## src/rtl/sm_alu_pkg.sv

```systemverilog
// sm_alu_pkg: shared types and sign-magnitude helpers for the ALU scheduler
package sm_alu_pkg;
  typedef enum logic [1:0] {IDLE, EXEC, RESP} state_t;
  typedef enum logic {OP_ADD = 1'b0, OP_SUB = 1'b1} op_t;
  // Invert the sign bit of a w-bit sign-magnitude value held in the low bits
  function automatic logic [63:0] flip_sign(input logic [63:0] x, input int w);
    return x ^ (64'd1 << (w - 1));
  endfunction
  // Turn a negative zero into positive zero, leave everything else alone
  function automatic logic [63:0] norm_zero(input logic [63:0] x, input int w);
    return ((x & ~(64'd1 << (w - 1))) == 64'd0) ? 64'd0 : x;
  endfunction
endpackage

```

## src/rtl/sm_alu_sched_rr_arb.sv

```systemverilog
// rr_arb: round-robin one-hot arbiter searching upward from the last grant
module rr_arb #(
  parameter int NREQ = 4,
  parameter int IDW  = $clog2(NREQ)
) (
  input  logic [NREQ-1:0] i_req,
  input  logic [IDW-1:0]  i_ptr,
  input  logic            i_en,
  output logic [NREQ-1:0] o_gnt,
  output logic [IDW-1:0]  o_idx
);
  logic [IDW-1:0] w_k;
  // Scan farthest-first so the requester nearest after the pointer wins last
  always_comb begin
    o_gnt = '0;
    o_idx = '0;
    w_k   = '0;
    for (int i = NREQ; i >= 1; i--) begin
      w_k = IDW'((int'(i_ptr) + i) % NREQ);
      if (i_en && i_req[w_k]) begin
        o_gnt      = '0;
        o_gnt[w_k] = 1'b1;
        o_idx      = w_k;
      end
    end
  end
endmodule

```

## src/rtl/subtract.sv

```systemverilog
// subtract: combinational sign-magnitude A-B with magnitude overflow flag
module subtract #(
  parameter int N = 8
) (
  input  logic [N-1:0] i_a,
  input  logic [N-1:0] i_b,
  output logic [N-1:0] o_out,
  output logic         o_carry
);
  logic         w_sa;
  logic         w_sb;
  logic [N-2:0] w_ma;
  logic [N-2:0] w_mb;
  logic [N-1:0] w_sum;
  assign w_sa  = i_a[N-1];
  assign w_sb  = i_b[N-1];
  assign w_ma  = i_a[N-2:0];
  assign w_mb  = i_b[N-2:0];
  assign w_sum = {1'b0, w_ma} + {1'b0, w_mb};
  // Opposite signs add magnitudes; equal signs subtract the smaller from the larger
  always_comb begin
    o_out   = (w_sa != w_sb) ? {w_sa, w_sum[N-2:0]} :
              (w_ma > w_mb)  ? {w_sa, w_ma - w_mb} : {~w_sa, w_mb - w_ma};
    o_carry = (w_sa != w_sb) & w_sum[N-1];
  end
endmodule

```

## src/rtl/sm_alu_sched.sv

```systemverilog
// sm_alu_sched: round-robin scheduler sharing one sign-magnitude add/sub datapath
module sm_alu_sched
  import sm_alu_pkg::*;
#(
  parameter int N    = 8,
  parameter int NREQ = 4,
  parameter int IDW  = $clog2(NREQ)
) (
  input  logic              i_clk,
  input  logic              i_rst,
  input  logic [NREQ-1:0]   i_req_valid,
  output logic [NREQ-1:0]   o_req_ready,
  input  logic [NREQ*N-1:0] i_req_a,
  input  logic [NREQ*N-1:0] i_req_b,
  input  logic [NREQ-1:0]   i_req_op,
  output logic              o_rsp_valid,
  input  logic              i_rsp_ready,
  output logic [IDW-1:0]    o_rsp_id,
  output logic [N-1:0]      o_rsp_out,
  output logic              o_rsp_carry,
  output logic              o_busy
);
  state_t         r_state;
  state_t         w_next;
  logic [IDW-1:0] r_ptr;
  logic [N-1:0]   r_a;
  logic [N-1:0]   r_b;
  op_t            r_op;
  logic [NREQ-1:0] w_gnt;
  logic [IDW-1:0] w_idx;
  logic           w_acc;
  logic [N-1:0]   w_a;
  logic [N-1:0]   w_b_in;
  logic           w_op;
  logic [N-1:0]   w_dp_b;
  logic [N-1:0]   w_dp_out;
  logic           w_dp_carry;

  rr_arb #(.NREQ(NREQ), .IDW(IDW)) u_arb (
    .i_req (i_req_valid),
    .i_ptr (r_ptr),
    .i_en  ((r_state == IDLE) & i_rst),
    .o_gnt (w_gnt),
    .o_idx (w_idx)
  );

  assign w_acc       = |w_gnt;
  assign o_req_ready = w_gnt;
  assign o_rsp_valid = (r_state == RESP);
  assign o_busy      = (r_state != IDLE);
  assign w_op        = |(w_gnt & i_req_op);
  assign w_dp_b      = (r_op == OP_ADD) ? N'(flip_sign(64'(r_b), N)) : r_b;

  subtract #(.N(N)) u_sub (
    .i_a     (r_a),
    .i_b     (w_dp_b),
    .o_out   (w_dp_out),
    .o_carry (w_dp_carry)
  );

  // Select the granted requester's operands
  always_comb begin
    w_a    = '0;
    w_b_in = '0;
    for (int k = 0; k < NREQ; k++) begin
      if (w_gnt[k]) begin
        w_a    = i_req_a[k*N +: N];
        w_b_in = i_req_b[k*N +: N];
      end
    end
  end

  // Next-state: accept -> one execute cycle -> hold response until consumed
  always_comb begin
    w_next = r_state;
    w_next = (r_state == IDLE) ? (w_acc ? EXEC : IDLE) :
             (r_state == EXEC) ? RESP :
             (i_rsp_ready ? IDLE : RESP);
  end

  // State register
  always_ff @(posedge i_clk or negedge i_rst) begin
    if (!i_rst) r_state <= IDLE;
    else        r_state <= w_next;
  end

  // Operand latch on grant, result capture in EXEC; pointer starts so req0 is first
  always_ff @(posedge i_clk or negedge i_rst) begin
    if (!i_rst) begin
      r_ptr       <= IDW'(NREQ - 1);
      r_a         <= '0;
      r_b         <= '0;
      r_op        <= OP_ADD;
      o_rsp_id    <= '0;
      o_rsp_out   <= '0;
      o_rsp_carry <= 1'b0;
    end else if (w_acc) begin
      r_ptr    <= w_idx;
      r_a      <= w_a;
      r_b      <= w_b_in;
      r_op     <= op_t'(w_op);
      o_rsp_id <= w_idx;
    end else if (r_state == EXEC) begin
      o_rsp_out   <= N'(norm_zero(64'(w_dp_out), N));
      o_rsp_carry <= w_dp_carry;
    end
  end
endmodule

```

## config.mk

```make
export PLATFORM = asap7
export DESIGN_NAME = sm_alu_sched
export DESIGN_NICKNAME = d
export VERILOG_FILES = /design/src/rtl/sm_alu_pkg.sv /design/src/rtl/sm_alu_sched_rr_arb.sv /design/src/rtl/subtract.sv /design/src/rtl/sm_alu_sched.sv
export SDC_FILE = /design/constraint.sdc
export NUM_CORES = 1
export LEC_CHECK = 0
export BUFFER_PORTS_ARGS = -buffer_cell BUFx4_ASAP7_75t_R
export CAP_MARGIN = 20
export CORE_ASPECT_RATIO = 1.25
export CORE_UTILIZATION = 50
export CORNER = WC
export CTS_BUF_LIST = BUFx16f_ASAP7_75t_R
export DETAILED_ROUTE_END_ITERATION = 8
export PLACE_DENSITY = 0.74
export SETUP_SLACK_MARGIN = 30.0
export SKIP_LAST_GASP = 1
export SYNTH_ARGS = -nofsm -noshare
export SYNTH_HDL_FRONTEND = slang
export SYNTH_SLANG_ARGS = --single-unit
```

## constraint.sdc

```tcl
# times in ps, capacitances in fF
create_clock -name i_clk -period 1205 [get_ports i_clk]
set_input_delay 60.25 -clock i_clk [delete_from_list [all_inputs] [get_ports i_clk]]
set_output_delay 60.25 -clock i_clk [all_outputs]
set_load 2 [all_outputs]
```

Yosys cells after proc, flatten, opt, wreduce, memory -nomap -nowiden
Index checks and enable logic that the tools add are counted.

Register bits after elaboration: 32. Bits of input ports: 75. Output and inout port bits: 17. Logic and storage cells: 87.

$lt $le $gt $ge: 9. Bitwise logic cells: 6. Reductions and logical operators: 14. $add $sub $neg: 7. Eq/ne operators: 3. Muxes and demuxes: 40.

Operators by type and width (count): $mux 8 (12); $logic_not 64->1 (1); $mux 4 (4); $mux 2 (7); $sub 7x7->7 (2); $lt 2x3->1 const B (4); $mux 1 (9); $add 7x7->8 (1); $bmux 1 s2 (4); $demux 1 s2 (4); $ge 2x1->1 const B (4); $logic_and 1x1->1 (8); $reduce_or 4->1 (2); $gt 7x7->1 (1); $add 2x1->2 const B (2); $add 2x2->2 const B (2); $and 4x4->4 (1); $not 1->1 (3); $and 1x1->1 (2); $eq 2x1->1 const B (1); $eq 2x2->1 const B (1); $logic_not 2->1 (1); $reduce_and 2->1 (1); $reduce_bool 2->1 (1); $ne 1x1->1 (1).

Longest topological paths before layout
Gate-level depths: netlist of run 1.

Depth after elaboration: 13. Depth in mapped cells: 12. Gate-level depth less buffers: 12.

By module
A second synthesis of run 1 with hierarchy kept.

Cell total of the unflattened synthesis: 415. Area total of the unflattened synthesis: 50.359 sq um.

By module, submodules not included: sm_alu_sched (area each 27.119 sq um, seq. area each 12.131 sq um, cells an instance 200, instances 1); subtract (area each 15.251 sq um, seq. area each 0.000 sq um, cells an instance 135, instances 1); rr_arb (area each 7.990 sq um, seq. area each 0.000 sq um, cells an instance 80, instances 1).

Least setup slack after synthesis of run 1
No wires, ideal clock.

Kind: reg-to-reg. From: register r_a[0]. To: register o_rsp_out[7]. Data arrival time: 654.5 ps. Period minus slack after synthesis: 667.1 ps. Stages on the path, launching flop included: 13. Library setup time: 12.6 ps. Path slack: 537.9 ps. Data required time: 1192.4 ps. Buffers on the path: 0. Cell sequence: DFFASRHQNx1 > OR2x2 > MAJx2 > MAJx2 > MAJx2 > MAJx2 > INVx1 > FAx1 > AND3x1 > AO21x1 > OR5x1 > OR5x1 > OA31x2.

Word-level cells in the longest chain between the ends: 5. Elaborated cells on any way between the ends: 8. Those cells by class: add/sub (3); order compare (1); mux (3); reduce/logical (1).

RTL lines: start: declaration (RTL line sm_alu_sched.sv:26) `logic [N-1:0] r_a;`; start signal: assignment (RTL line sm_alu_sched.sv:99) `r_a <= w_a;`; $sub 7x7->7 or $gt 7x7->1 (tied branches) (RTL line subtract.sv:23) `(w_ma > w_mb) ? {w_sa, w_ma - w_mb} : {~w_sa, w_mb - w_ma};`; $mux 8 (RTL line subtract.sv:23); $mux 8 (*) (RTL line subtract.sv:22) `o_out = (w_sa != w_sb) ? {w_sa, w_sum[N-2:0]} :`; $logic_not 64->1 (RTL line sm_alu_pkg.sv:11) `return ((x & ~(64'd1 << (w - 1))) == 64'd0) ? 64'd0 : x;`; $mux 8 (*) (RTL line sm_alu_pkg.sv:11); end signal: assignment (RTL line sm_alu_sched.sv:104) `o_rsp_out <= N'(norm_zero(64'(w_dp_out), N));`; end: declaration (RTL line sm_alu_sched.sv:19) `output logic [N-1:0] o_rsp_out,`.

Every way passes the cells marked *; elsewhere a longest branch is shown, timed or not. A chain may end at the register's enable or synchronous reset.

Worst setup path after layout of run 1
From: register r_ptr[1]. To: register r_a[7].

Word-level cells in the longest chain between the ends: 13. Elaborated cells on any way between the ends: 45. Those cells by class: add/sub (4); order compare (8); mux (24); reduce/logical (9).

RTL lines: start: declaration (RTL line sm_alu_sched.sv:25) `logic [IDW-1:0] r_ptr;`; start signal: assignment (RTL line sm_alu_sched.sv:90) `r_ptr <= IDW'(NREQ - 1);`; start signal: assignment (RTL line sm_alu_sched.sv:98) `r_ptr <= w_idx;`; $add 2x1->2 (RTL line sm_alu_sched_rr_arb.sv:19) `w_k = IDW'((int'(i_ptr) + i) % NREQ);`; $lt 2x3->1 (not written as such) or $ge 2x1->1 (tied branches) (RTL line sm_alu_sched_rr_arb.sv:22) `o_gnt[w_k] = 1'b1;`; $logic_and 1x1->1 (not written as such) (RTL line sm_alu_sched_rr_arb.sv:22); $mux 1 (not written as such) (RTL line sm_alu_sched_rr_arb.sv:22); $demux 1 s2 (RTL line sm_alu_sched_rr_arb.sv:22); $mux 4 (3 in series) (RTL line sm_alu_sched_rr_arb.sv:20) `if (i_en && i_req[w_k]) begin`; $mux 4 (*) (RTL line sm_alu_sched_rr_arb.sv:20); $mux 8 (4 in series) (RTL line sm_alu_sched.sv:66) `if (w_gnt[k]) begin`.

Every way passes the cells marked *; elsewhere a longest branch is shown, timed or not. The select of a mux whose other input is x is not followed.

==> metrics, run 1 <==
CTS buffer count=5; Sink Count=32; critical path type=flop to flop; worst endpoint data arrival time=923 ps; worst path bufs/invs=2; vias in the first global route=3647; library cells used by synthesis=42; RSZ-0062 raised after global routing=false; number of max-cap violations=0; DIE AREA=143 sq um; post-CTS setup buffer count=0; Initial Utilization=51.8%; Clk pin slew, worst setup/hold paths=14 ps; Least-Margin Pin Slew=261 ps; Hold WC Path Type=primary input to asynchronous set/reset pin; Buffers on Ports=91; # diodes=0; crit share post-route=75.0%; mapped cell area=49.5 sq um; buffer depth of the longest clock path=2; via count=3894; Worst R2R Setup Slack=301 ps; Post-synth ARST share=100%; Crit-path slowest cell=OR5x1; Post-CTS Resized=0; largest net degree at the start of global routing=34; hold buffer count at CTS=0; die width=10.9 um; crit-path cells=INVx1, OA211x2, OAI21x1, OA211x2, AO21x1, OR5x1, BUFx3, NOR2x1, AOI21x1; WL final=1040 um; Initial DRT Pass Iterations=4; P&R area growth vs syn=24.9%; warning count from the yosys run=1; CTS tree=built; sequential fraction of the synthesis area=24.5%; CP peak stage delay=147 ps; drt first-iter violations=68; CP required=1224 ps; final-report hold violation count=0; slew margin rel.=18.3%; fmax=1.11 GHz; cell count after synthesis=363; Crit path top cell by count=OA211x2; Rows=40; I/O Pins=92; Core ar.=95.6 sq um; Root Buffer=BUFx16f; wire per inst=1.90 um; syn_area_per_cell=0.136 sq um; ys flop type=DFFASRHQNx1; fraction of layout cells with a size suffix above 1=43.2%; CP endpoint kind=flop; register bit count reported by yosys=32; Max Slew Vio Count=0; Total Routing Usage GR=9.03%; vias per cell=7.11; delay-heaviest family, CP=compound AO/OA/AOI/OAI gates; Post-route DRC=0; routability cong.=0.589; Clock Latency Late Sink=55 ps; crit start category=flop; # setup viols final=0; CTS HTree Levels=2; global route overflow=0; first-pass GRT wire length=1740 um; status=finished clean; Routed Antenna Nets=0; Final nets=548; critical path peak fanout=26; Die H=13.1 um; Fin Clk Skew=2.85 ps; setup tns final=0 ps; clock period minus worst slack=904 ps; Post-DP HPWL=851 um
==> per-stage QoR <==
| stage | utilization [%] | instance area (sq um) | instances | setup WS (ps) | hold WS (ps) |
|---|---|---|---|---|---|
| 5_1_grt | 64.7 | 61.8 | 548 | 257 | 30.9 |
| 6_report | 64.7 | 61.8 | 548 | 301 | 28.9 |
| 3_5_place_dp | 62.9 | 60.1 | 541 | 304 | 83.3 |
| 3_3_place_gp | 62.9 | 60.1 | 541 | 320 | 82.1 |
| 2_1_floorplan | - | 50.9 | 394 | 538 | 17.4 |
| 4_1_cts | 64.7 | 61.8 | 548 | 302 | 31.2 |
==> state kept, by name, indices dropped and copies added, names as in the netlist <==
| name | cells |
|---|---|
| r_ptr | 2 |
| r_op | 1 |
| o_rsp_out | 8 |
| r_b | 8 |
| o_rsp_id | 2 |
| r_a | 8 |
| r_state | 2 |
| o_rsp_carry | 1 |
==> logic make-up after synthesis <==
| group | synth area share [%] |
|---|---|
| other | 0.0883 |
| AOI/OAI and AO/OA | 39.8 |
| and+or+nand+nor | 19.1 |
| xor gates and xnor gates | 3.56 |
| buffers and inverters | 8.83 |
| adders and majority gates | 4.18 |
| DFF | 24.5 |
==> placed cells by master (no fill, tap or decap), types with 2 or more instances in the layout <==
cell type | netlist | layout
AO222x2 | 17 | 17
AND4x1 | 2 | 2
NAND2x1 | 15 | 15
AND5x1 | 2 | 2
INVx2 | 3 | 5
AO31x2 | 5 | 5
BUFx16f | 0 | 5
OAI21x1 | 7 | 7
OA21x2 | 16 | 16
OR4x1 | 3 | 3
OR5x1 | 3 | 3
XOR2x2 | 7 | 7
DFFASRHQNx1 | 32 | 32
AO211x2 | 2 | 2
OR3x1 | 12 | 12
INVx1 | 38 | 38
OA211x2 | 14 | 14
AOI21x1 | 19 | 19
AND2x2 | 12 | 12
AO21x1 | 18 | 18
AO221x1 | 3 | 3
NOR2x1 | 28 | 28
BUFx4 | 0 | 91
AOI211x1 | 6 | 6
TIEHIx1 | 1 | 32
MAJx2 | 8 | 8
AOI221x1 | 19 | 19
OR2x2 | 6 | 6
NOR3x1 | 3 | 3
AND3x1 | 17 | 17
OA31x2 | 4 | 4
XNOR2x2 | 4 | 4
FAx1 | 5 | 5
==> cells in the mapped netlist, types with 3 or more instances <==
cell type	count	area [sq um]
NAND2x1	15	1.31
AO222x2	17	2.97
OR4x1	3	0.306
INVx2	3	0.175
OR3x1	12	1.05
NOR2x1	28	2.45
OR5x1	3	0.350
BUFx6f	5	0.729
AND2x2	12	1.05
AO221x1	3	0.437
FAx1	5	1.02
OAI21x1	7	0.816
XNOR2x2	4	0.642
OA211x2	14	1.63
AO31x2	5	1.17
INVx1	38	1.66
MAJx2	8	1.05
DFFASRHQNx1	32	12.1
AOI21x1	19	2.22
AOI211x1	6	1.05
OA31x2	4	0.875
NOR3x1	3	0.481
XOR2x2	7	1.12
AOI221x1	19	3.88
AO21x1	18	1.57
OR2x2	6	0.525
BUFx3	3	0.262
OA21x2	16	1.63
BUFx2	16	1.17
AND3x1	17	1.49
==> layout make-up <==
| cell class | instances | area [sq um] |
|---|---|---|
| clock buffers | 5 | 1.60 |
| clock inverters | 2 | 0.117 |
| fillers | 513 | 33.8 |
| inverters | 41 | 1.84 |
| multi-input cells | 263 | 33.0 |
| flip-flops and latches | 32 | 12.1 |
| well taps | 80 | 2.33 |
| tie cells | 32 | 1.40 |
| repair buffers | 93 | 9.45 |
==> metal layers <==
| metal | track usage (%) | vias to the layer above | wire length, um |
|---|---|---|---|
| M4 | 4.07 | 41 | 106 |
| M6 | 0 | 0 | 0 |
| M7 | 0 | - | 0 |
| M5 | 3.41 | 0 | 49 |
| M1 | - | 1525 | - |
| M3 | 18.6 | 213 | 530 |
| M2 | 18.1 | 2115 | 353 |
==> path summary, 6_finish.rpt <==
path                       depth (start not counted)      endpoint   startpoint
hold reg to reg                                    1   o_rsp_carry  o_rsp_carry
max in group asynchronous                          1      r_ptr[1]        i_rst
hold / removal                                     1  o_rsp_out[2]        i_rst
setup / recovery                                   9        r_a[7]     r_ptr[1]
min in group i_clk                                 3        r_a[4]   i_req_a[4]
setup reg to reg                                   9        r_a[7]     r_ptr[1]
Power of run 1 is not shown: default switching activity piles up to over one toggle a cycle in this logic, so the estimate is an artifact.
==> inputs of run 2 (changes only) <==
- PLACE_DENSITY: 0.74 -> 0.77
- clock period: 1205 -> 780 ps (I/O delays scaled with it)
==> run 2 against run 1 <==
  * Count of clock-buffer cells in the layout unchanged
  * Critical endpoint is now o_rsp_out[7]
  * Wire length up 3.1%
  * Sequential share of layout area is 0.20 points lower
  * Non-clock buffer count up 9
  * Register-to-register slack worse by 220 ps
  * Via count grew 1.7%
  * Worst setup slack lost 220 ps
  * Utilization is 0.67 points higher
  * Largest cell class unchanged
==> metrics, run 2 (synthesis results as in run 1) <==
Sink Count=32 (unchanged); Initial DRT Pass Iterations=3 (-1); largest net degree at the start of global routing=38 (+12%); Max Slew Vio Count=0 (unchanged); leading cell types in the layout, fill and taps excluded=BUFx4, INVx1, DFFASRHQNx1, TIEHIx1, NOR2x1; Clk pin slew, worst setup/hold paths=13 ps (about the same); commonest non-fill, non-tap cell in the layout=BUFx4; crit start category=flop; Clock Latency Late Sink=55 ps (about the same); fmax=1.44 GHz (+30%); Die H=13.1 um (unchanged); Fillers=514 (+0.19%); Rows=40 (unchanged); fraction of layout cells with a size suffix above 1=44.0% (+0.86 points); M3 Use GR=19.4% (+0.88 points); Initial Utilization=51.8% (unchanged); status=finished clean; WL final=1070 um (+3.1%); Root Buffer=BUFx16f; hold buffer count at CTS=0 (unchanged); Multi-input gate area=33.0 sq um (unchanged); buffer depth of the longest clock path=2 (unchanged); # placed instances=550 (+1.7%); RSZ-0062 raised after global routing=false; routability cong.=0.574 (-2.5%); critical path peak fanout=8 (-69%); gr busiest metal=M3; M4 usage=3.46% (-0.61 points); Fin Clk Skew=2.66 ps (-0.194 ps); Routed Antenna Nets=0 (unchanged); CP required=825 ps (-399 ps); Post-CTS Resized=0 (unchanged); setup tns final=0 ps (unchanged); slew margin rel.=33.8% (+15 points); wire per inst=1.92 um (+1.4%); first-pass GRT wire length=1770 um (+2.1%); global route overflow=0 (unchanged); I/O Pins=92 (unchanged); Storage cell area=12.1 sq um (unchanged); Worst Hold Slack=32.0 ps (+3.15 ps); Final nets=557 (+1.6%); Core ar.=95.6 sq um (unchanged); Crit-path slowest cell=DFFASRHQNx1; Buffers on Ports=91 (unchanged); crit-path cells=OR2x2, MAJx2, MAJx2, MAJx2, MAJx2, INVx1, FAx1, AND3x1, AO21x1, OR5x1, OR5x1, OA31x2; critical path type=flop to flop; number of max-cap violations=0 (unchanged); vias in the first global route=3813 (+4.6%); Hold WC Path Type=primary input to flop; CP endpoint kind=flop; clock period minus worst slack=697 ps (-207 ps); P&R area growth vs syn=26.2%; die width=10.9 um (unchanged); Finished Layout Cells=557 (+1.6%); GR Util M2=18.4% (+0.30 points); Top Registers=o_rsp_out: 8 flops, r_a: 8 flops, r_b: 8 flops; CP peak stage delay=122 ps (-26 ps); crit share post-route=89.3% (+14 points); Least-Margin Pin Slew=212 ps (-49.6 ps); final-report hold violation count=0 (unchanged); drt first-iter violations=44 (-35%); Crit path top cell by count=MAJx2; vias per cell=7.11 (about the same); worst endpoint data arrival time=742 ps (-181 ps); CTS HTree Levels=2 (unchanged); CTS tree=built; CTS buffer count=5 (unchanged); via count=3960 (+1.7%); Total Routing Usage GR=9.32% (+0.29 points); Post-route DRC=0 (unchanged); # diodes=0 (unchanged); Post-DP HPWL=884 um (+3.8%); post-CTS setup buffer count=0 (unchanged); DIE AREA=143 sq um (unchanged); # setup viols final=0 (unchanged)
==> run 2: metal layers <==
metal  vias to the layer above  share of wire, %  wire (um)
M7                           -                 0          0
M6                           0                 0          0
M5                           0               5.6         60
M4                          51               8.3         89
M3                         209                52        557
M2                        2156                34        364
M1                        1544                 -          -
==> run 2: path summary, 6_finish.rpt <==
| kind | slack, ps | startpoint | cells after the start | end |
|---|---|---|---|---|
| max in group asynchronous | 623 | i_rst | 2 | r_ptr[1] |
| setup reg to reg | 83 | r_a[0] | 12 | o_rsp_out[7] |
| hold / removal | 32 | i_req_op[0] | 3 | r_op |
| min in group asynchronous | 61 | i_rst | 2 | r_state[1] |
| hold reg to reg | 82 | o_rsp_carry | 1 | o_rsp_carry |
| setup / recovery | 83 | r_a[0] | 12 | o_rsp_out[7] |
==> run 2: cell type report <==
class | count | area share, %
clock buffers | 5 | 2.57
clock inverters | 2 | 0.163
inverters | 41 | 2.94
multi-input cells | 263 | 52.8
flip-flops and latches | 32 | 19.4
well taps | 80 | 3.73
tie cells | 32 | 2.24
repair buffers | 102 | 16.2
==> run 2: worst max-delay path: cells and delay by family, from the launching register on <==
family	cells	cell delay (ps)
simple gates	4	250
fa+ha+maj	5	223
flops	1	122
compound gates	2	73
buf+inv	1	19
==> run 2: through the flow <==
step / utilization (%) / cell area (sq um) / worst slack [ps]
2_1_floorplan: - / 50.9 / 113
3_3_place_gp: 63.6 / 60.8 / 103
3_5_place_dp: 63.6 / 60.8 / 88.3
4_1_cts: 65.3 / 62.5 / 87.0
5_1_grt: 65.3 / 62.5 / 70.3
6_report: 65.3 / 62.5 / 83.3
Power of run 2 is left out for the same reason.
